File: config.mk
export PLATFORM = asap7
export DESIGN_NAME = spi_regif
export DESIGN_NICKNAME = d
export VERILOG_FILES = /design/src/rtl/spi_regif.sv
export SDC_FILE = /design/constraint.sdc
export NUM_CORES = 1
export LEC_CHECK = 0
export BUFFER_PORTS_ARGS = -buffer_cell BUFx3_ASAP7_75t_R
export CAP_MARGIN = 20
export CORE_MARGIN = 1
export CORE_UTILIZATION = 30
export CORNER = TC
export DETAILED_ROUTE_END_ITERATION = 7
export GPL_TIMING_DRIVEN = 0
export PLACE_DENSITY = 0.46
export SLEW_MARGIN = 20
export SYNTH_ARGS = -nofsm -noshare
export SYNTH_HDL_FRONTEND = slang
export SYNTH_SLANG_ARGS = --single-unit
export TNS_END_PERCENT = 50
File: constraint.sdc
# times in ps, capacitances in fF
create_clock -name clk -period 830 [get_ports clk]
set_clock_uncertainty 10 [all_clocks]
set_input_delay 166 -clock clk [delete_from_list [all_inputs] [get_ports clk]]
set_output_delay 166 -clock clk [all_outputs]
set_load 0.5 [all_outputs]
File: src/rtl/spi_regif.sv
// SPI-slave register interface: decodes 16-bit mode-0 frames into one-clock load
// strobes and a held write byte, and shifts readback data out on miso.
`timescale 1ns/1ps
module spi_regif (
  input  logic       clk,
  input  logic       resetn,
  input  logic       sclk,
  input  logic       ssn,
  input  logic       mosi,
  output logic       miso,
  input  logic [7:0] configrdreg0,
  input  logic [7:0] configrdreg1,
  input  logic [7:0] configrdreg2,
  input  logic [7:0] controlrdata,
  input  logic [7:0] hwconfig,
  output logic       cfgld0,
  output logic       cfgld1,
  output logic       cfgld2,
  output logic       ctrlld,
  output logic       wdogdivld,
  output logic       wdreset,
  output logic [7:0] wrtdata,
  output logic [1:0] dbg_state
);

  typedef enum logic [1:0] {
    ST_IDLE = 2'd0,
    ST_CMD  = 2'd1,
    ST_DATA = 2'd2,
    ST_DONE = 2'd3
  } state_t;

  state_t     r_state;
  state_t     w_next;

  logic [1:0] r_sclk_sync;
  logic [1:0] r_ssn_sync;
  logic [1:0] r_mosi_sync;
  logic       r_sclk_prev;
  logic       r_ssn_prev;

  logic [3:0] r_bit_cnt;
  logic [6:0] r_shift_in;
  logic [7:0] r_shift_out;
  logic       r_rnw;
  logic [3:0] r_addr;

  logic       r_cfgld0;
  logic       r_cfgld1;
  logic       r_cfgld2;
  logic       r_ctrlld;
  logic       r_wdogdivld;
  logic       r_wdreset;
  logic [7:0] r_wrtdata;

  logic       w_sclk;
  logic       w_ssn;
  logic       w_mosi;
  logic       w_rise;
  logic       w_fall;
  logic       w_ssn_fall;
  logic       w_active;
  logic [7:0] w_byte;
  logic       w_cmd_done;
  logic       w_data_done;
  logic [7:0] w_rdback;

  // ssn sync resets low so a frame already in progress at reset release is not
  // mistaken for a new one; only a real high->low transition starts a frame.
  always_ff @(posedge clk or negedge resetn) begin
    if (!resetn) begin
      r_sclk_sync <= 2'b00;
      r_ssn_sync  <= 2'b00;
      r_mosi_sync <= 2'b00;
      r_sclk_prev <= 1'b0;
      r_ssn_prev  <= 1'b0;
    end else begin
      r_sclk_sync <= {r_sclk_sync[0], sclk};
      r_ssn_sync  <= {r_ssn_sync[0], ssn};
      r_mosi_sync <= {r_mosi_sync[0], mosi};
      r_sclk_prev <= r_sclk_sync[1];
      r_ssn_prev  <= r_ssn_sync[1];
    end
  end

  assign w_sclk      = r_sclk_sync[1];
  assign w_ssn       = r_ssn_sync[1];
  assign w_mosi      = r_mosi_sync[1];
  assign w_rise      = w_sclk & ~r_sclk_prev;
  assign w_fall      = ~w_sclk & r_sclk_prev;
  assign w_ssn_fall  = ~w_ssn & r_ssn_prev;
  assign w_active    = (r_state == ST_CMD) || (r_state == ST_DATA);
  assign w_byte      = {r_shift_in, w_mosi};
  assign w_cmd_done  = (r_state == ST_CMD) && w_rise && (r_bit_cnt == 4'd7);
  assign w_data_done = (r_state == ST_DATA) && w_rise && (r_bit_cnt == 4'd15);

  always_comb begin
    w_rdback = 8'h00;
    case (w_byte[3:0])
      4'd0:    w_rdback = configrdreg0;
      4'd1:    w_rdback = configrdreg1;
      4'd2:    w_rdback = configrdreg2;
      4'd3:    w_rdback = controlrdata;
      4'd5:    w_rdback = hwconfig;
      default: w_rdback = 8'h00;
    endcase
  end

  always_ff @(posedge clk or negedge resetn) begin
    if (!resetn) begin
      r_state <= ST_IDLE;
    end else begin
      r_state <= w_next;
    end
  end

  // ssn high always wins, which both ends a finished frame and aborts a partial one.
  always_comb begin
    w_next = r_state;
    if (w_ssn) begin
      w_next = ST_IDLE;
    end else begin
      case (r_state)
        ST_IDLE: if (w_ssn_fall)  w_next = ST_CMD;
        ST_CMD:  if (w_cmd_done)  w_next = ST_DATA;
        ST_DATA: if (w_data_done) w_next = ST_DONE;
        default: w_next = r_state;
      endcase
    end
  end

  always_comb begin
    miso      = (r_state == ST_DATA) & r_shift_out[7];
    dbg_state = r_state;
  end

  always_ff @(posedge clk or negedge resetn) begin
    if (!resetn) begin
      r_bit_cnt   <= 4'd0;
      r_shift_in  <= 7'd0;
      r_shift_out <= 8'h00;
      r_rnw       <= 1'b0;
      r_addr      <= 4'd0;
    end else begin
      if (r_state == ST_IDLE) begin
        r_bit_cnt <= 4'd0;
      end else if (w_active && w_rise) begin
        r_bit_cnt <= r_bit_cnt + 4'd1;
      end
      if (w_active && w_rise) begin
        r_shift_in <= w_byte[6:0];
      end
      // The falling edge right after the command byte does not shift, so bit7
      // of the readback sits on miso before the first data rising edge.
      if (w_cmd_done) begin
        r_rnw  <= w_byte[7];
        r_addr <= w_byte[3:0];
        if (w_byte[7]) begin
          r_shift_out <= w_rdback;
        end
      end else if ((r_state == ST_DATA) && w_fall && (r_bit_cnt != 4'd8)) begin
        r_shift_out <= {r_shift_out[6:0], 1'b0};
      end
    end
  end

  always_ff @(posedge clk or negedge resetn) begin
    if (!resetn) begin
      r_cfgld0    <= 1'b0;
      r_cfgld1    <= 1'b0;
      r_cfgld2    <= 1'b0;
      r_ctrlld    <= 1'b0;
      r_wdogdivld <= 1'b0;
      r_wdreset   <= 1'b0;
      r_wrtdata   <= 8'h00;
    end else begin
      r_cfgld0    <= 1'b0;
      r_cfgld1    <= 1'b0;
      r_cfgld2    <= 1'b0;
      r_ctrlld    <= 1'b0;
      r_wdogdivld <= 1'b0;
      r_wdreset   <= 1'b0;
      if (w_data_done && !r_rnw) begin
        case (r_addr)
          4'd0: begin r_cfgld0    <= 1'b1; r_wrtdata <= w_byte; end
          4'd1: begin r_cfgld1    <= 1'b1; r_wrtdata <= w_byte; end
          4'd2: begin r_cfgld2    <= 1'b1; r_wrtdata <= w_byte; end
          4'd3: begin r_ctrlld    <= 1'b1; r_wrtdata <= w_byte; end
          4'd4: begin r_wdogdivld <= 1'b1; r_wrtdata <= w_byte; end
          4'd6: r_wdreset <= 1'b1;
          default: ;
        endcase
      end
    end
  end

  assign cfgld0    = r_cfgld0;
  assign cfgld1    = r_cfgld1;
  assign cfgld2    = r_cfgld2;
  assign ctrlld    = r_ctrlld;
  assign wdogdivld = r_wdogdivld;
  assign wdreset   = r_wdreset;
  assign wrtdata   = r_wrtdata;

endmodule

==> metrics.md, run 1 <==
| Metric | Value |
|---|---|
| Status | completed |
| Worst vdd ir | 1.29 mV |
| Most common cell in the netlist | DFFASRHQNx1 |
| Path type of the worst min-delay path | flip-flop to flip-flop |
| Xor and xnor area share after synthesis | 0.417% |
| ANT cells | 0 |
| Largest family of logic cells by synthesized area | simple AND/OR/NAND/NOR gates |
| Post CTS Setup Buffer Count | 0 |
| Num CTS Buffers | 5 |
| Syn Inst Count | 268 |
| Total leakage power | 38.6 nW |
| Die Ht | 13.3 µm |
| Compound-Gate Fraction of Synth Area | 21.6% |
| Total number of vias | 2802 |
| Drt wl/cell | 1.83 µm |
| CTS tree | built |
| Chip Width | 13.3 µm |
| CTS-repair resized insts | 0 |
| H-tree lvl count | 2 |
| Adder-Cell Fraction of Synth Area | 0.379% |
| Fraction of layout cells with a size suffix above 1 | 37.5% |
| Gpl congestion | 0.544 |
| Ys Warns | 1 |
| Post-synthesis sequential area ratio | 47.3% |
| Final HPWL DP | 662 µm |
| Crit path max fanout | 9 |
| CP Depth | 5 |
| First-pass GRT wire length | 1.35 mm |
| Cell taking the most area after synthesis | DFFASRHQNx1 |
| Initial Utilization | 30.8% |
| Crit-path cells | BUFx3 > INVx2 > NAND2x1 > NOR2x1 > BUFx3 |
| Cell Area, Synth | 38.5 µm² |
| Netlist cell types | 35 |
| Critical Path End Type | output pin |
| CTS Buffer Depth | 2 |
| Mapped Avg Cell Area | 0.144 µm² |
| CP Buf/Inv Count | 3 |
| Worst r2r src | r_bit_cnt[0] |
| Sink Count | 48 |
| Highest clock rate | 2440 MHz |
| Tmin final | 410 ps |
| WP data arrival | 234 ps |
| Row count | 41 |
| Drt total wl | 851 µm |
| Grt total ovfl | 0 |
| FF/Latch Area | 18.2 µm² |
| Critical path class | flip-flop to output pin |
| Simple-Gate Fraction of Synth Area | 22.4% |
| Period utilisation layout | 49.4% |
| Iter 0 DRT Violations | 72 |
| Largest net degree at the start of global routing | 49 |
| Worst EP required | 654 ps |
| Die area | 178 µm² |
| Root buffer cell | BUFx4 |
| Worst Setup SP | dbg_state[1] |
| FF-to-FF End | wrtdata[0] |
| GRT Total Usage | 6.03% |
| Pwr per Cell Area | 2550 nW/µm² |
| Multi-input gate area | 17.2 µm² |
| Core outline area | 125 µm² |
| Antenna Nets Post-Route | 0 |
| Max-cap viol count | 0 |
| Cell family with most CP delay | buffers and inverters |
| Fillers | 668 |
| Synth Flop Type | DFFASRHQNx1 |
| Clock-pin slew on the worst setup and hold paths | 28 ps |
| Worst setup endpoint | miso |
| Clock Latency Late Sink | 60 ps |
| Setup TNS | 0 ps |
| Hold_buf cts | 0 |
| Vias in the first global route | 2770 |
| Asr flop ratio synth | 100% |
| Worst path max stage delay | 58 ps |
| Area contributors post-synth | DFFASRHQNx1, AND2x2, AO21x1 |
| R2R Setup Slk | 511 ps |
| Pwr Total | 0.000125 W |
| Final setup viols | 0 |
| Pins over their slew limit | 0 |
| DR WL M4 | 51 µm |
| Drc violations | 0 |
| Slew margin rel. | 53.5% |
| I/O pin count | 62 |
| CP max stage cell | DFFASRHQNx1 |
| Worst setup SP type | flip-flop |
| Register bit total from synthesis | 48 |
| Vias per cell | 6.01 |
| M3 WL | 383 µm |
| Drt pass-1 iters | 4 |
| Synthesis-to-layout area growth | 27.4% |
| Buffers on Ports | 61 |
| Reg2Reg Depth | 7 |
| Post-synth top cells | DFFASRHQNx1, INVx1, AND2x2 |
| Fraction of synthesized cell area taken by the top area cell type | 47.3% |
| Fin. Hold Viols | 0 |
| Crit path top cell by count | BUFx3 |
| Layout Nets | 428 |
| Unrepaired setup endpoints after global routing | no |
| M2 WL | 354 µm |
| Worst-Margin Slew | 149 ps |
-- stage by stage --
stage | cell area, µm² | util [%] | hold WS (ps) | cells | worst slack [ps]
finish | 49.0 | 39.2 | 35.6 | 466 | 420
global route | 49.0 | 39.2 | 36.9 | 466 | 407
CTS | 49.0 | 39.2 | 35.8 | 466 | 417
detailed placement | 48.3 | 38.6 | 37.2 | 458 | 487
global placement | 48.3 | 38.6 | 36.7 | 458 | 488
floorplan | 40.5 | - | 36.6 | 315 | 523
-- logic make-up after synthesis --
logic type               count (synthesis)
AND/OR/NAND/NOR                         93
other                                    1
buffers and inverters                   51
AO/OA/AOI/OAI                           73
adder cells (fa/ha/maj)                  1
flip-flops                              48
XOR/XNOR                                 1
-- worst min-delay path by stage --
stage | cells past startpoint | endpoint | slack (ps) | startpoint
4_1_cts | 1 | r_sclk_sync[1] | 36 | r_sclk_sync[0]
3_3_place_gp | 1 | r_sclk_sync[1] | 37 | r_sclk_sync[0]
5_1_grt | 1 | r_sclk_sync[1] | 37 | r_sclk_sync[0]
3_5_place_dp | 1 | r_sclk_sync[1] | 37 | r_sclk_sync[0]
6_report | 1 | r_sclk_sync[1] | 36 | r_sclk_sync[0]
2_1_floorplan | 1 | r_mosi_sync[1] | 37 | r_mosi_sync[0]
-- metal layers --
layer | track usage, % | vias up | share of wire (%)
M1 | - | 1102 | -
M4 | 2.69 | 53 | 6.0
M6 | 0 | 0 | 0
M2 | 13.4 | 1547 | 42
M3 | 11.0 | 100 | 45
M5 | 2.85 | 0 | 7.2
M7 | 0 | - | 0
-- placed cells by master (no fill, tap or decap), drive strengths merged, types with 2 or more instances in the layout --
cell type	instances
INV	37
OR3	9
AO21	22
AND3	14
OAI21	3
NOR2	8
TIEHI	48
OA211	2
BUF	83
AO22	5
DFFASRHQN	48
AO222	3
OA21	15
NAND2	17
AND5	2
OAI22	6
AND4	8
OR4	4
AND2	29
AO32	5
AOI211	3
AOI21	8
-- state kept, by name, summed over array words and instances, names as in the netlist --
| signal | flops |
|---|---|
| r_shift_out | 8 |
| wrtdata | 8 |
| r_shift_in | 7 |
| r_addr | 4 |
| r_bit_cnt | 4 |
| dbg_state | 2 |
| r_mosi_sync | 2 |
| r_sclk_sync | 2 |
| r_ssn_sync | 2 |
| cfgld0 | 1 |
| cfgld1 | 1 |
| cfgld2 | 1 |
| ctrlld | 1 |
| r_rnw | 1 |
| r_sclk_prev | 1 |
| r_ssn_prev | 1 |
| wdogdivld | 1 |
| wdreset | 1 |
-- where the power goes --
| part | switching [W] | leakage [nW] | total, W | internal [W] |
|---|---|---|---|---|
| sequential | 0.00000256 | 7.83 | 0.0000534 | 0.0000509 |
| combinational | 0.0000180 | 29.9 | 0.0000345 | 0.0000165 |
| clock | 0.0000237 | 0.895 | 0.0000372 | 0.0000135 |
-- area by class of cell --
class | instances | share of cell area, %
Timing Repair Buffer | 61 | 10.9
Sequential cell | 48 | 37.1
Multi-Input combinational cell | 168 | 35.1
Tie cell | 48 | 4.28
Tap cell | 82 | 4.88
Clock buffer | 6 | 1.19
Clock inverter | 2 | 0.387
Inverter | 35 | 3.21
Buffer | 16 | 2.91
No activity file was read; power rests on OpenSTA's default activity.
==> inputs of run 2 (changes only) <==
--- a/config.mk
+++ b/config.mk
@@ -5,6 +5,7 @@
 export SDC_FILE = /design/constraint.sdc
 export NUM_CORES = 1
 export LEC_CHECK = 0
+export ABC_AREA = 1
 export BUFFER_PORTS_ARGS = -buffer_cell BUFx3_ASAP7_75t_R
 export CAP_MARGIN = 20
 export CORE_MARGIN = 1
@@ -12,7 +13,7 @@
 export CORNER = TC
 export DETAILED_ROUTE_END_ITERATION = 7
 export GPL_TIMING_DRIVEN = 0
-export PLACE_DENSITY = 0.46
+export PLACE_DENSITY = 0.48
 export SLEW_MARGIN = 20
 export SYNTH_ARGS = -nofsm -noshare
 export SYNTH_HDL_FRONTEND = slang
==> constraint.sdc (replaced) <==
# times in ps, capacitances in fF
create_clock -name clk -period 370 [get_ports clk]
set_clock_uncertainty 10 [all_clocks]
set_input_delay 74 -clock clk [delete_from_list [all_inputs] [get_ports clk]]
set_output_delay 74 -clock clk [all_outputs]
set_load 0.5 [all_outputs]
==> run 2 against run 1 <==
  * Sequential power rose by 150%
  * Total power rose to 2.9 times the previous value
  * Critical path depth is 2 lower
  * Largest power group is now combinational logic
  * Non-clock buffer count fell by 3
==> metrics.md, run 2 <==
| Metric | Value |
|---|---|
| Worst vdd ir | 3.14 mV |
| Layout Nets | 498 |
| Critical Path End Type | output pin |
| Critical path class | flip-flop to output pin |
| CTS Buffer Depth | 2 |
| Fin. Hold Viols | 0 |
| Row count | 44 |
| Setup TNS | 0 ps |
| Final HPWL DP | 683 µm |
| Drt pass-1 iters | 3 |
| Worst EP required | 286 ps |
| Ys Warns | 1 |
| Fraction of layout cells with a size suffix above 1 | 22.5% |
| Total number of vias | 2917 |
| Netlist cell types | 28 |
| Clock-pin slew on the worst setup and hold paths | 29 ps |
| Register bit total from synthesis | 48 |
| Most common cell in the netlist | INVx1 |
| Initial Utilization | 30.9% |
| Clock Latency Late Sink | 59 ps |
| Synthesis-to-layout area growth | 25.2% |
| Syn Inst Count | 335 |
| Tmin final | 324 ps |
| Largest net degree at the start of global routing | 49 |
| Period utilisation layout | 87.6% |
| Die area | 200 µm² |
| Highest clock rate | 3090 MHz |
| Cell Area, Synth | 44.3 µm² |
| WP data arrival | 240 ps |
| Iter 0 DRT Violations | 72 |
| DR WL M4 | 84 µm |
| Root buffer cell | BUFx4 |
| Synth Flop Type | DFFASRHQNx1 |
| Antenna Nets Post-Route | 0 |
| Vias per cell | 5.38 |
| Crit path max fanout | 6 |
| Share of power burned in combinational logic | 40.6% |
| Drt total wl | 872 µm |
| Chip Width | 14.2 µm |
| Clk network pwr share | 23.0% |
| ANT cells | 0 |
| Grt total ovfl | 0 |
| Buffers on Ports | 61 |
| Mapped Avg Cell Area | 0.132 µm² |
| H-tree lvl count | 2 |
| Sw frac | 44.4% |
| Status | completed |
| I/O pin count | 62 |
| Asr flop ratio synth | 100% |
| Total leakage power | 42.2 nW |
| Cell taking the most area after synthesis | DFFASRHQNx1 |
| Gpl congestion | 0.529 |
| CP max stage cell | DFFASRHQNx1 |
| Pins over their slew limit | 0 |
| Post-synthesis sequential area ratio | 41.0% |
| Worst-Margin Slew | 157 ps |
| Core outline area | 144 µm² |
| Path type of the worst min-delay path | input port to flip-flop |
| Sink Count | 48 |
| Final setup viols | 0 |
| Commonest non-fill, non-tap cell in the layout | INVx1 |
| Commonest cells after routing, fill and taps aside | INVx1, BUFx3, DFFASRHQNx1, TIEHIx1, NOR2x1 |
| Max-cap viol count | 0 |
| M2 WL | 357 µm |
| Num CTS Buffers | 5 |
| Psw | 0.000161 W |
| Area contributors post-synth | DFFASRHQNx1, NAND3x1, NOR2x1 |
| Die Ht | 14.2 µm |
| Worst path max stage delay | 94 ps |
| GRT Total Usage | 5.60% |
| Post-route setup slack | 46.0 ps |
| P_int | 0.000202 W |
| Post CTS Setup Buffer Count | 0 |
| Worst setup SP type | flip-flop |
| Pwr per Cell Area | 6540 nW/µm² |
| Crit-path cells | NAND2x1 > NOR2x1 > BUFx3 |
| M3 WL | 407 µm |
| Vias in the first global route | 2934 |
| Unrepaired setup endpoints after global routing | no |
| Sequential fraction of design power | 36.4% |
| Post-synth top cells | INVx1, DFFASRHQNx1, NOR2x1 |
| Drt wl/cell | 1.61 µm |
| Fraction of synthesized cell area taken by the top area cell type | 41.0% |
| CTS tree | built |
| Drc violations | 0 |
| Slew margin rel. | 50.8% |
| First-pass GRT wire length | 1.42 mm |
| Post-layout util | 38.6% |
| Pre-CTS setup slack | 49.3 ps |
[run 2: cell count changes after synthesis, sizes merged, moves of 11 or more]
cell	delta
OR4	+11
NAND2	+22
INV	+33
OAI21	+17
NAND3	+29
NOR2	+44
OA21	-14
AND2	-21
[run 2: path summary, 6_finish.rpt]
kind	startpoint	to	slack (ps)	depth (start not counted)
worst max-delay path	dbg_state[0]	miso	46	3
worst min-delay path	mosi	r_mosi_sync[0]	16	2
worst max register to register	dbg_state[1]	r_shift_out[7]	50	9
worst min register to register	r_mosi_sync[0]	r_mosi_sync[1]	35	1
max in group asynchronous	resetn	wrtdata[4]	290	1
min in group asynchronous	resetn	r_shift_out[5]	19	1
[run 2: logic make-up after synthesis]
logic type	count (synthesis)	synth area share (%)
AND/OR/NAND/NOR	160	38.1
buffers and inverters	78	9.04
AO/OA/AOI/OAI	48	11.7
flip-flops	48	41.0
other	1	0.0987
[run 2: final cells by class]
type | count | area (µm²)
Fill cell | 780 | 88.2
Multi-Input combinational cell | 208 | 22.1
Sequential cell | 48 | 18.2
Timing Repair Buffer | 64 | 5.55
Inverter | 68 | 3.06
Tap cell | 88 | 2.57
Tie cell | 48 | 2.10
Buffer | 10 | 0.948
Clock buffer | 5 | 0.510
Clock inverter | 3 | 0.467
[run 2: power by group through the flow]
stage	registers, W	logic, W	clock network, W
finish	0.000132	0.000147	0.0000833
detailed placement	0.000136	0.000148	0
CTS	0.000132	0.000149	0.0000867
global placement	0.000136	0.000149	0
floorplan	0.000134	0.000118	0
global route	0.000133	0.000156	0.0000906
[run 2: metal layers]
metal / up-vias / share of wire (%) / GRT usage, %
M5: 0 / 2.6 / 1.66
M4: 22 / 9.6 / 2.90
M7: - / 0 / 0
M6: 0 / 0 / 0
M1: 1240 / - / -
M2: 1542 / 41 / 12.2
M3: 113 / 47 / 10.8
[run 2: critical path, delay by kind of cell (launching register included)]
family | cells | cell delay, ps
buf+inv | 1 | 20
flops | 1 | 94
simple gates | 2 | 66
[run 2: per-stage QoR]
stage	hold WS [ps]	instance area (µm²)	cells	total power [W]
CTS	14.7	55.5	542	0.000368
detailed placement	37.0	54.3	531	0.000284
global placement	36.7	54.3	531	0.000284
global route	12.5	55.5	542	0.000380
floorplan	36.6	46.4	382	0.000252
finish	16.2	55.5	542	0.000363
[run 2: repair_timing]
action | in CTS | in global routing
hold buffers | 3 | 0
gates resized for setup | 0 | 0
hold endpoints to repair | 3 | 0
==> inputs of run 3 (changes only) <==
--- a/config.mk
+++ b/config.mk
@@ -8,12 +8,13 @@
 export ABC_AREA = 1
 export BUFFER_PORTS_ARGS = -buffer_cell BUFx3_ASAP7_75t_R
 export CAP_MARGIN = 20
+export CORE_ASPECT_RATIO = 0.5
 export CORE_MARGIN = 1
 export CORE_UTILIZATION = 30
 export CORNER = TC
 export DETAILED_ROUTE_END_ITERATION = 7
 export GPL_TIMING_DRIVEN = 0
-export PLACE_DENSITY = 0.48
+export PLACE_DENSITY_LB_ADDON = 0.15
 export SLEW_MARGIN = 20
 export SYNTH_ARGS = -nofsm -noshare
 export SYNTH_HDL_FRONTEND = slang
==> run 3 against run 2 <==
  * Hold slack gained 1.5 ps
  * Sequential power hardly changed
  * Critical path depth is the same
  * Final area down 1.3%
  * Largest cell class unchanged
  * Critical path type unchanged
  * Clock power rose by 19%
  * Critical endpoint unchanged
  * Count of clock-buffer cells in the layout grew 2
  * Utilization fell by 0.39 points
  * Wire length decreased by 1.5%
==> metrics.md, run 3 (synthesized netlist as in run 2, its figures left out) <==
| Metric | Value |
|---|---|
| Fillers | 795 |
| Cell family with most CP delay | flip-flops |
| Crit-path cells | NAND2x1 > NOR2x1 > BUFx3 |
| Pwr per Cell Area | 6920 nW/µm² |
| Gpl congestion | 0.533 |
| Row count | 31 |
| Grt total ovfl | 0 |
| Critical Path End Type | output pin |
| Drt pass-1 iters | 3 |
| Fin. Hold Viols | 0 |
| CP max stage cell | DFFASRHQNx1 |
| Die Ht | 10.6 µm |
| Drc violations | 0 |
| FF/Latch Area | 18.2 µm² |
| Die area | 203 µm² |
| Final setup viols | 0 |
| Commonest cells after routing, fill and taps aside | INVx1, BUFx3, DFFASRHQNx1, TIEHIx1, NOR2x1 |
| Layout Nets | 498 |
| Clock Latency Late Sink | 60 ps |
| Fraction of layout cells with a size suffix above 1 | 22.5% |
| WP data arrival | 239 ps |
| CP Buf/Inv Count | 1 |
| Max-cap viol count | 0 |
| CTS Buffer Depth | 2 |
| Worst path max stage delay | 94 ps |
| Root buffer cell | BUFx4 |
| Largest net degree at the start of global routing | 49 |
| Iter 0 DRT Violations | 83 |
| ANT cells | 0 |
| Fin Hold WS | 17.6 ps |
| I/O pin count | 62 |
| Vias in the first global route | 2976 |
| Path type of the worst min-delay path | input port to flip-flop |
| Pins over their slew limit | 0 |
| First-pass GRT wire length | 1.41 mm |
| Multi-input gate area | 22.1 µm² |
| Worst-Margin Slew | 160 ps |
| Synthesis-to-layout area growth | 23.5% |
| Critical path class | flip-flop to output pin |
| Commonest non-fill, non-tap cell in the layout | INVx1 |
| Highest clock rate | 3100 MHz |
| Cell Area, Placed | 53.5 µm² |
| Period utilisation layout | 87.3% |
| Final HPWL DP | 671 µm |
| Total number of vias | 3036 |
| Buffers on Ports | 61 |
| Sink Count | 48 |
| Unrepaired setup endpoints after global routing | no |
| Status | completed |
| Slew margin rel. | 50.1% |
| Total leakage power | 42.6 nW |
| Crit path max fanout | 6 |
| Layout Cells excl Fill | 516 |
| GRT Total Usage | 5.41% |
| Worst setup SP type | flip-flop |
| Clock-pin slew on the worst setup and hold paths | 28 ps |
| H-tree lvl count | 2 |
| Worst EP required | 286 ps |
| Setup TNS | 0 ps |
| Drt wl/cell | 1.66 µm |
| Final instance area | 54.8 µm² |
| Vias per cell | 5.88 |
| Num CTS Buffers | 5 |
| Antenna Nets Post-Route | 0 |
| Dpl cells | 505 |
| Worst vdd ir | 1.69 mV |
| CTS tree | built |
| Tmin final | 323 ps |
| Initial Utilization | 30.9% |
| Chip Width | 19.2 µm |
| Drt total wl | 859 µm |
| Core outline area | 143 µm² |
[run 3: cell type report]
type | count | area share [%]
sequential | 48 | 33.2
buffer | 10 | 1.73
tap | 62 | 3.30
timing repair buffer | 64 | 10.1
inverter | 68 | 5.59
clock inverter | 1 | 0.213
clock buffer | 7 | 1.62
tie | 48 | 3.83
multi-input combinational | 208 | 40.3
[run 3: metrics by stage]
| stage | setup slack (ps) | power [W] | util (%) |
|---|---|---|---|
| after floorplan | 75.9 | 0.000252 | - |
| after global placement | 52.9 | 0.000284 | 37.4 |
| after detailed placement | 52.1 | 0.000284 | 37.4 |
| after CTS | 44.0 | 0.000383 | 38.2 |
| after global routing | 32.7 | 0.000397 | 38.2 |
| final | 47.1 | 0.000379 | 38.2 |
[run 3: routing by layer]
| metal | global-route usage, % | routed length, µm |
|---|---|---|
| M5 | 1.80 | 41 |
| M3 | 9.27 | 357 |
| M7 | 0 | 0 |
| M6 | 0 | 0 |
| M4 | 2.08 | 58 |
| M2 | 13.5 | 401 |
[run 3: worst paths after layout]
check | cells past startpoint | end | slack, ps | startpoint
hold / removal | 2 | r_mosi_sync[0] | 18 | mosi
min in group asynchronous | 1 | r_shift_out[4] | 19 | resetn
setup reg to reg | 9 | r_shift_out[4] | 49 | dbg_state[1]
setup / recovery | 3 | miso | 47 | dbg_state[0]
hold reg to reg | 1 | r_mosi_sync[1] | 31 | r_mosi_sync[0]
max in group asynchronous | 1 | r_mosi_sync[0] | 291 | resetn
[run 3: where the power goes]
part           internal [W]   total, W  switching, W
clock network     0.0000469  0.0000993     0.0000525
logic             0.0000536   0.000148     0.0000942
registers          0.000119   0.000132     0.0000129
[run 3: worst register-to-register path: cells and delay by family, from the launching register on]
| family | cells | stage delay, ps |
|---|---|---|
| flip-flops | 1 | 88 |
| AO/OA/AOI/OAI | 1 | 10 |
| buffers and inverters | 2 | 42 |
| AND/OR/NAND/NOR | 6 | 153 |
[run 3: timing repair]
action,CTS,global route
resized for setup,0,0
hold endpoints to repair,3,0
setup buffers,0,0
hold buffers,3,0
